## src/rtl/ac_motor_pkg.sv

```systemverilog
// ac_motor_pkg: shared definitions for the AC motor run/stop sequencer.
//   POWER_W        width of the power command
//   motor_state_e  sequencer states; encodings are visible on the debug state port
//   DEF_*          default timing and slew parameters
package ac_motor_pkg;

    localparam int unsigned POWER_W = 12;

    typedef enum logic [2:0] {
        StIdle     = 3'd0,
        StArm      = 3'd1,
        StRamp     = 3'd2,
        StRun      = 3'd3,
        StRampDown = 3'd4,
        StDrain    = 3'd5,
        StFault    = 3'd6
    } motor_state_e;

    localparam int unsigned DEF_RAMP_DIV   = 1024;
    localparam int unsigned DEF_STEP       = 16;
    localparam int unsigned DEF_ARM_CYCLES = 256;
    localparam int unsigned DEF_OFF_CYCLES = 256;

endpackage

```

## src/rtl/ac_motor_ramp_tick.sv

```systemverilog
// ac_motor_ramp_tick: ramp prescaler. Counts 0..RAMP_DIV-1 while run is high and
// flags tick in the cycle the count wraps.
//   clk   system clock
//   clear synchronous clear of the count (takes priority over run)
//   run   count enable
//   tick  one-cycle pulse on wrap
module ac_motor_ramp_tick
    import ac_motor_pkg::*;
#(
    parameter int unsigned RAMP_DIV = DEF_RAMP_DIV
) (
    input  logic clk,
    input  logic clear,
    input  logic run,
    output logic tick
);

    localparam int unsigned CNT_W = (RAMP_DIV > 1) ? $clog2(RAMP_DIV) : 1;
    localparam logic [CNT_W-1:0] CNT_MAX = CNT_W'(RAMP_DIV - 1);

    logic [CNT_W-1:0] cnt_q;

    // Combinational from the registered count so the consumer can gate it by its
    // own next-state decision without forming a loop through clear.
    assign tick = run && (cnt_q == CNT_MAX);

    always_ff @(posedge clk) begin
        if (clear) begin
            cnt_q <= '0;
        end else if (run) begin
            if (cnt_q == CNT_MAX) begin
                cnt_q <= '0;
            end else begin
                cnt_q <= cnt_q + CNT_W'(1);
            end
        end
    end

endmodule

```

## src/rtl/ac_motor_sequencer.sv

```systemverilog
// ac_motor_sequencer: run/stop sequencer for the three-phase PWM chain.
// Arms the switch-delay gates, slews power toward the target, drains at zero
// power before disarming, and latches external faults into a gate-off state.
//   clk, reset          clock and synchronous active-high reset
//   run_req             1 = run, 0 = controlled stop
//   target_power        desired power while running
//   fault, fault_clear  external fault level and its acknowledge
//   power               power command to motor control (registered)
//   enable              shared gate enable (registered)
//   at_speed            high in RUN (registered)
//   fault_latched       high in FAULT (registered)
//   state               current state encoding for debug
module ac_motor_sequencer
    import ac_motor_pkg::*;
#(
    parameter int unsigned RAMP_DIV   = DEF_RAMP_DIV,
    parameter int unsigned STEP       = DEF_STEP,
    parameter int unsigned ARM_CYCLES = DEF_ARM_CYCLES,
    parameter int unsigned OFF_CYCLES = DEF_OFF_CYCLES
) (
    input  logic               clk,
    input  logic               reset,
    input  logic               run_req,
    input  logic [POWER_W-1:0] target_power,
    input  logic               fault,
    input  logic               fault_clear,
    output logic [POWER_W-1:0] power,
    output logic               enable,
    output logic               at_speed,
    output logic               fault_latched,
    output logic [2:0]         state
);

    localparam int unsigned DWELL_MAX = (ARM_CYCLES > OFF_CYCLES) ? ARM_CYCLES : OFF_CYCLES;
    localparam int unsigned DWELL_W   = $clog2(DWELL_MAX + 1);
    localparam logic [DWELL_W-1:0] ARM_LAST = DWELL_W'(ARM_CYCLES - 1);
    localparam logic [DWELL_W-1:0] OFF_LAST = DWELL_W'(OFF_CYCLES - 1);
    localparam logic [POWER_W:0]   STEP_X   = (POWER_W + 1)'(STEP);

    motor_state_e       state_q, state_d;
    logic [POWER_W-1:0] power_d;
    logic [DWELL_W-1:0] dwell_q, dwell_d;
    logic               tick;
    logic [POWER_W:0]   up_sum, down_diff, tgt_x;
    logic [POWER_W-1:0] ramp_next, drop_next;

    assign state = state_q;

    // Prescaler restarts from zero on every state change, so the first step after
    // entering RAMP or RAMP_DOWN always comes a full RAMP_DIV cycles later.
    ac_motor_ramp_tick #(
        .RAMP_DIV (RAMP_DIV)
    ) u_ramp_tick (
        .clk   (clk),
        .clear (reset || (state_d != state_q)),
        .run   ((state_q == StRamp) || (state_q == StRampDown)),
        .tick  (tick)
    );

    // One extra bit keeps the sum/difference from wrapping before the clamp.
    always_comb begin
        tgt_x     = {1'b0, target_power};
        up_sum    = {1'b0, power} + STEP_X;
        down_diff = {1'b0, power} - STEP_X;
        if (target_power > power) begin
            ramp_next = (up_sum >= tgt_x) ? target_power : up_sum[POWER_W-1:0];
        end else begin
            ramp_next = (down_diff[POWER_W] || (down_diff <= tgt_x)) ?
                        target_power : down_diff[POWER_W-1:0];
        end
        drop_next = down_diff[POWER_W] ? '0 : down_diff[POWER_W-1:0];
    end

    always_comb begin
        state_d = state_q;
        power_d = power;
        if (fault) begin
            state_d = StFault;
        end else begin
            unique case (state_q)
                StIdle: begin
                    if (run_req) state_d = StArm;
                end
                StArm: begin
                    if (!run_req)                state_d = StDrain;
                    else if (dwell_q == ARM_LAST) state_d = StRamp;
                end
                StRamp: begin
                    // A run_req drop wins over a coincident tick: no step is taken.
                    if (!run_req)                   state_d = StRampDown;
                    else if (power == target_power) state_d = StRun;
                    else if (tick)                  power_d = ramp_next;
                end
                StRun: begin
                    if (!run_req)                   state_d = StRampDown;
                    else if (power != target_power) state_d = StRamp;
                end
                StRampDown: begin
                    if (run_req)          state_d = StRamp;
                    else if (power == '0) state_d = StDrain;
                    else if (tick)        power_d = drop_next;
                end
                StDrain: begin
                    if (run_req)                  state_d = StRamp;
                    else if (dwell_q == OFF_LAST) state_d = StIdle;
                end
                StFault: begin
                    if (fault_clear && !run_req) state_d = StIdle;
                end
                default: state_d = StIdle;
            endcase
        end
        if (!((state_d == StRamp) || (state_d == StRun) || (state_d == StRampDown))) begin
            power_d = '0;
        end
    end

    always_comb begin
        if (state_d != state_q) begin
            dwell_d = '0;
        end else if ((state_q == StArm) || (state_q == StDrain)) begin
            dwell_d = dwell_q + DWELL_W'(1);
        end else begin
            dwell_d = '0;
        end
    end

    always_ff @(posedge clk) begin
        if (reset) begin
            state_q       <= StIdle;
            power         <= '0;
            enable        <= 1'b0;
            at_speed      <= 1'b0;
            fault_latched <= 1'b0;
            dwell_q       <= '0;
        end else begin
            state_q       <= state_d;
            power         <= power_d;
            enable        <= (state_d != StIdle) && (state_d != StFault);
            at_speed      <= (state_d == StRun);
            fault_latched <= (state_d == StFault);
            dwell_q       <= dwell_d;
        end
    end

endmodule

```

## config.mk

```make
export PLATFORM = asap7
export DESIGN_NAME = ac_motor_sequencer
export DESIGN_NICKNAME = d
export VERILOG_FILES = /design/src/rtl/ac_motor_pkg.sv /design/src/rtl/ac_motor_ramp_tick.sv /design/src/rtl/ac_motor_sequencer.sv
export SDC_FILE = /design/constraint.sdc
export NUM_CORES = 1
export LEC_CHECK = 0
export BUFFER_PORTS_ARGS = -buffer_cell BUFx2_ASAP7_75t_R
export CAP_MARGIN = 20
export CORE_MARGIN = 1.2
export CORE_UTILIZATION = 55
export CORNER = TC
export CTS_BUF_LIST = BUFx2_ASAP7_75t_R
export DETAILED_ROUTE_END_ITERATION = 10
export PLACE_DENSITY_LB_ADDON = 0.08
export RECOVER_POWER = 100
export SLEW_MARGIN = 20
export SYNTH_ARGS = -nofsm -noshare
export SYNTH_HDL_FRONTEND = slang
export SYNTH_SLANG_ARGS = --single-unit
```

## constraint.sdc

```tcl
# times in ps, capacitances in fF
create_clock -name clk -period 1040 [get_ports clk]
set_input_delay 312 -clock clk [delete_from_list [all_inputs] [get_ports clk]]
set_output_delay 312 -clock clk [all_outputs]
set_load 5 [all_outputs]
```

==> results of run 1 <==
## path summary, 6_finish.rpt
| check | from | endpoint | slack [ps] | cells after the start |
|---|---|---|---|---|
| setup / recovery | target_power[11] | dwell_q[7]$_SDFF_PP0_ | 345 | 10 |
| hold / removal | dwell_q[3]$_SDFF_PP0_ | dwell_q[3]$_SDFF_PP0_ | 65 | 2 |
| setup reg to reg | power[4]$_SDFFE_PP0P_ | dwell_q[7]$_SDFF_PP0_ | 486 | 9 |
| hold reg to reg | dwell_q[3]$_SDFF_PP0_ | dwell_q[3]$_SDFF_PP0_ | 65 | 2 |
## state kept, by name, indices dropped and copies added (netlist names)
name / count
power: 12
dwell_q: 9
fault_latched: 1
state: 3
u_ramp_tick.cnt_q: 10
enable: 1
at_speed: 1
## metrics by stage
step,hold slack [ps],utilization
3_3_place_gp,66.0,0.581
6_report,65.3,0.586
5_1_grt,69.1,0.586
2_1_floorplan,64.0,-
3_5_place_dp,66.2,0.581
4_1_cts,65.6,0.587
## critical path: cells and delay by family
family                    cells  cell delay, ps
buffers and inverters         1              28
AOI/OAI and AO/OA             2              61
xor gates and xnor gates      2              49
and+or+nand+nor               5             281
## cells in the final DEF (no fill, tap or decap), drive strengths merged, types with 4 or more instances in the layout
master,netlist,layout
AO31,4,4
AOI21,9,9
OR5,5,5
AOI211,4,4
NOR2,13,13
AND3,31,31
NAND2,24,24
AO22,5,5
AND4,18,18
OA22,4,4
INV,40,42
DFFHQN,37,37
AO221,6,6
OR2,22,22
XNOR2,22,22
MAJ,4,4
AND2,20,20
XOR2,12,12
OAI21,11,11
OR4,15,15
AO21,20,20
OA21,16,16
OR3,36,36
OA211,14,14
BUF,29,40
## power by group
part	total, mW	internal [mW]	switching (mW)
combinational	0.0193	0.00831	0.0109
sequential	0.0433	0.0425	0.000798
clock	0.0197	0.00633	0.0133
## final cells by class
type                            instances  area, um^2  share of cell area
Clock buffer                            6       0.437             0.00781
Clock inverter                          2       0.117             0.00208
Inverter                               40        1.79              0.0320
Multi-Input combinational cell        338        38.3               0.684
Sequential cell                        37        10.8               0.193
Tap cell                               72        2.10              0.0375
Timing Repair Buffer                   34        2.48              0.0443
## layer usage
layer	vias up	part of all wire	routed length (um)
M2	2205	0.40	435
M3	208	0.49	536
M4	29	0.085	93
M7	-	0	0
M6	0	0	0
M5	0	0.027	29
M1	1621	-	-
## logic make-up after synthesis
logic type,synth area share
AND/OR/NAND/NOR,0.332
AO/OA/AOI/OAI,0.267
buffers and inverters,0.0862
flip-flops,0.201
XOR/XNOR,0.104
adder cells (fa/ha/maj),0.00976
==> reports/results.ini, run 1 <==
[run_status]
status = complete, no violations

[place]
numPortBuffers = 34
placed_area_um2 = 55.5
post-place-ws_ps = 309
dp_hpwl_um = 836
dp_cells = 521
routabilityCongestion = 0.593

[floorplan]
initial_core_util = 0.563
die_h_um = 12.3
rows = 36
core-area_um2 = 95.5
die_area_um2 = 151
io_pins = 35
die_w_um = 12.3

[cts]
ctsResizeCount = 0
cts_inserted_buffers = 5
clock_sinks = 37
clkTransAtPathRegs_ps = 35
clock_latency_ps = 53
cts_root_buf = BUFx2
postCtsSetupRepairBufs = 0
cts-hold-fix-buffers = 0
ctsLongestPathBuffers = 2
htree_levels = 2
cts_tree = done

[synth]
yosysSeqAreaShare = 0.201
yosys_warnings = 1
syn_avg_cell_area_um2 = 0.121
syn_nets = 461
yosys-top-cells-area = DFFHQNx1 20%, OR3x1 5.9%, AND3x1 4.9%
synthArstFlopShare = 0
yosysTopAreaCellShare = 0.201
ys_ff_latch = 37
yosys.area.top_type = DFFHQNx1
yosysUniqueCellTypes = 48
syn_area_um2 = 53.8
synth_top_cells_by_count = 37 x DFFHQNx1, 37 x INVx1, 36 x OR3x1, 30 x AND3x1
synth_cells = 444
synthFlopType = DFFHQNx1

[global_routing]
grt-busiest-layer = M2
grt_use_m4 = 0.0193
overflow = 0
grt_pass1_wl_um = 1780
grt_pass1_vias = 3776
grtUsageTotal = 0.0877
use_m2 = 0.206
m3_usage = 0.180
grt_max_degree = 23

[routing]
vias = 4063
viasPerCell = 7.68
drtAntennaViolNets = 0
first_pass_iters = 4
wire_per_inst_um = 2.07
drtIter0Drc = 105
postRouteWirelength_um = 1090
drcViolationCount = 0

[final_layout]
fillerInstances = 565
drive_above_1_share = 0.361
fin_cells = 529
final_area_um2 = 56.0
synthToLayoutAreaGrowth_pct = 4.18
nNetsFinal = 473
antennaDiodeCount = 0

[setup_path]
required_ps = 1080
crit_slowest_cell = OR4x1
crit_path_frequent_cell = AND4x1
crit_path_start_kind = input pin
crit_path_end_kind = register
path_cells = BUFx2 -> XOR2x1 -> AND5x2 -> AND4x1 -> AOI211x1 -> OR4x1 -> XNOR2x1 -> AND4x1 -> AND3x1 -> OA211x2
cp.arrival_ps = 735
slowest_delay_ps = 63
crit_type = input pin to register
cp_max_fo = 11

[timing]
layout_min_cycle_time_ps = 695
timing.fmax_ghz = 1.44
drv_slew = 0
tns_ps = 0
hold_violations = 0
rsz0062_at_grt = no
tightest_slew_ps = 199
setup_slack_ps = 345
setup_viol = 0
fin_crit_sh = 0.668
skew_ps = 5.52
max_slew_margin = 0.380

[power]
power_mw = 0.0823
p_leak_nw = 51.3
power.density_nw_per_um2 = 1470
ir_drop_mv = 0.530

[worst_hold_path]
min_path_type = register to register

[job]
maxCapViolCount = 0

No activity file was read; power rests on OpenSTA's default activity.
==> run 2, diff against run 1 <==
Clock period 1040 ps to 596 ps, I/O delays scaled along.
==> reports/results.ini, run 2 (synthesis results as in run 1) <==
[setup_path]
slowest_delay_ps = 63  ; about the same
crit_path_start_kind = input pin  ; unchanged
cp.arrival_ps = 568  ; was 735 ps
r2r_end = dwell_q[7]$_SDFF_PP0_  ; unchanged
path_delay_family = simple AND/OR/NAND/NOR gates  ; unchanged
cp_num_buf_inv = 1  ; unchanged
crit_path_frequent_cell = AND4x1  ; unchanged
crit_type = input pin to register  ; unchanged
r2r-start = power[6]$_SDFFE_PP0P_  ; was power[4]$_SDFFE_PP0P_
required_ps = 636  ; was 1080 ps
crit_path_start = target_power[11]  ; unchanged
crit_slowest_cell = OR4x1  ; unchanged
worstSetupEndpoint = dwell_q[7]$_SDFF_PP0_  ; unchanged
crit_path_end_kind = register  ; unchanged
reg2reg_slack_ps = 94  ; was 486 ps
critical_path_depth = 10  ; unchanged
path_cells = BUFx2 -> XOR2x1 -> AND5x2 -> AND4x1 -> AOI211x1 -> OR4x1 -> XNOR2x1 -> AND4x1 -> AND3x1 -> OA211x2  ; unchanged
r2r_cells = 9  ; unchanged
cp_max_fo = 9  ; was 11

[floorplan]
die_w_um = 12.3  ; unchanged
io_pins = 35  ; unchanged
initial_core_util = 0.563  ; unchanged
rows = 36  ; unchanged
die_h_um = 12.3  ; unchanged
die_area_um2 = 151  ; unchanged
core-area_um2 = 95.5  ; unchanged

[final_layout]
nNetsFinal = 480  ; was 473
synthToLayoutAreaGrowth_pct = 5.29  ; was 4.18%
top_regs = power x12, u_ramp_tick.cnt_q x10, dwell_q x9  ; unchanged
mostFrequentLayoutCells = 42 x BUFx2, 39 x INVx1, 37 x DFFHQNx1  ; was 40 x BUFx2, 39 x INVx1, 37 x DFFHQNx1
top_register = power  ; unchanged
fin_cells = 536  ; was 529
post-route-util = 0.592  ; was 0.586
drive_above_1_share = 0.371  ; was 0.361
antennaDiodeCount = 0  ; unchanged
layout_commonest_cell = BUFx2  ; unchanged
largest_register_ffs = 12  ; unchanged

[routing]
first_pass_iters = 4  ; unchanged
drtIter0Drc = 75  ; was 105
vias = 4167  ; was 4,063
viasPerCell = 7.77  ; was 7.68
drcViolationCount = 0  ; unchanged
wire_per_inst_um = 2.07  ; about the same
drtAntennaViolNets = 0  ; unchanged
postRouteWirelength_um = 1110  ; was 1090 um

[place]
routabilityCongestion = 0.606  ; was 0.593
dp_hpwl_um = 865  ; was 836 um
dp_cells = 528  ; was 521
numPortBuffers = 34  ; unchanged

[timing]
tightest_slew_ps = 150  ; was 199 ps
layout_min_cycle_time_ps = 528
drv_slew = 0  ; unchanged
timing.fmax_ghz = 1.89
hold_violations = 0  ; unchanged
max_slew_margin = 0.530  ; was 0.380
fin_crit_sh = 0.886
rsz0062_at_grt = no  ; unchanged
fin_hold_ws_ps = 66.3  ; was 65.3 ps
skew_ps = 5.77  ; was 5.52 ps
tns_ps = 0  ; unchanged
setup_viol = 0  ; unchanged

[cts]
cts_root_buf = BUFx2  ; unchanged
ctsResizeCount = 0  ; unchanged
ctsLongestPathBuffers = 2  ; unchanged
clkTransAtPathRegs_ps = 37  ; was 35 ps
cts_inserted_buffers = 5  ; unchanged
cts-hold-fix-buffers = 0  ; unchanged
htree_levels = 2  ; unchanged
postCtsSetupRepairBufs = 0  ; unchanged
clock_sinks = 37  ; unchanged
cts_tree = done  ; unchanged
clock_latency_ps = 53  ; about the same

[global_routing]
overflow = 0  ; unchanged
grtUsageTotal = 0.0890  ; was 0.0877
grt_max_degree = 19  ; was 23
grt_pass1_wl_um = 1800  ; was 1780 um
grt_pass1_vias = 3789  ; was 3,776

[worst_hold_path]
hold_depth = 2  ; unchanged
min_path_type = register to register  ; unchanged

[power]
ir_drop_mv = 1.31  ; was 0.530 mV
power.density_nw_per_um2 = 2570  ; was 1470 nW/um^2
p_leak_nw = 52.4  ; was 51.3 nW

[job]
maxCapViolCount = 0  ; unchanged

[run_status]
status = complete, no violations  ; unchanged

run 2: cell count changes in the layout (fill, tap and decap cells not counted):
cell	delta
INVx3	+1
BUFx3	+4
INVx4	+1
INVx2	-1
BUFx2	+2
run 2: how the worst min path moves through the flow:
stage | start | to | slack [ps]
floorplan | dwell_q[3]$_SDFF_PP0_ | dwell_q[3]$_SDFF_PP0_ | 64
finish | dwell_q[3]$_SDFF_PP0_ | dwell_q[3]$_SDFF_PP0_ | 66
detailed placement | dwell_q[3]$_SDFF_PP0_ | dwell_q[3]$_SDFF_PP0_ | 67
CTS | dwell_q[3]$_SDFF_PP0_ | dwell_q[3]$_SDFF_PP0_ | 66
global placement | dwell_q[3]$_SDFF_PP0_ | dwell_q[3]$_SDFF_PP0_ | 66
global route | dwell_q[3]$_SDFF_PP0_ | dwell_q[3]$_SDFF_PP0_ | 70
run 2: metrics by stage:
step / total power [mW] / instance area [um^2] / worst slack, ps
3_5_place_dp: 0.113 / 56.1 / 31.8
2_1_floorplan: 0.107 / 53.8 / 70.0
5_1_grt: 0.150 / 56.6 / 58.1
4_1_cts: 0.147 / 56.7 / 93.3
6_report: 0.145 / 56.6 / 67.9
3_3_place_gp: 0.113 / 56.1 / 35.6
run 2: routing by layer:
metal / track usage / vias up / routed length (um)
M7: 0 / - / 0
M6: 0 / 0 / 0
M5: 0.0161 / 0 / 23
M4: 0.0193 / 27 / 91
M3: 0.189 / 232 / 562
M2: 0.204 / 2275 / 434
M1: - / 1633 / -
run 2: layout make-up:
class | instances | area [um^2]
Clock buffer | 5 | 0.365
Clock inverter | 3 | 0.219
Fill cell | 579 | 38.9
Inverter | 40 | 1.79
Multi-Input combinational cell | 338 | 38.3
Sequential cell | 37 | 10.8
Tap cell | 72 | 2.10
Timing Repair Buffer | 41 | 3.05
run 2: where the power goes:
part           internal [mW]  switching, mW
Combinational         0.0150         0.0191
Sequential            0.0741        0.00142
Clock                 0.0105         0.0252
Total                 0.0997         0.0457
run 2: worst reg2reg max path: stages (launching register included):
cell and delay (ps):
DFFHQNx1 119, AND5x2 72, AND4x2 53, AO32x1 34
AOI21x1 11, OR4x1 62, XNOR2x1 19, AND4x1 35
AND3x1 48, OA211x2 37
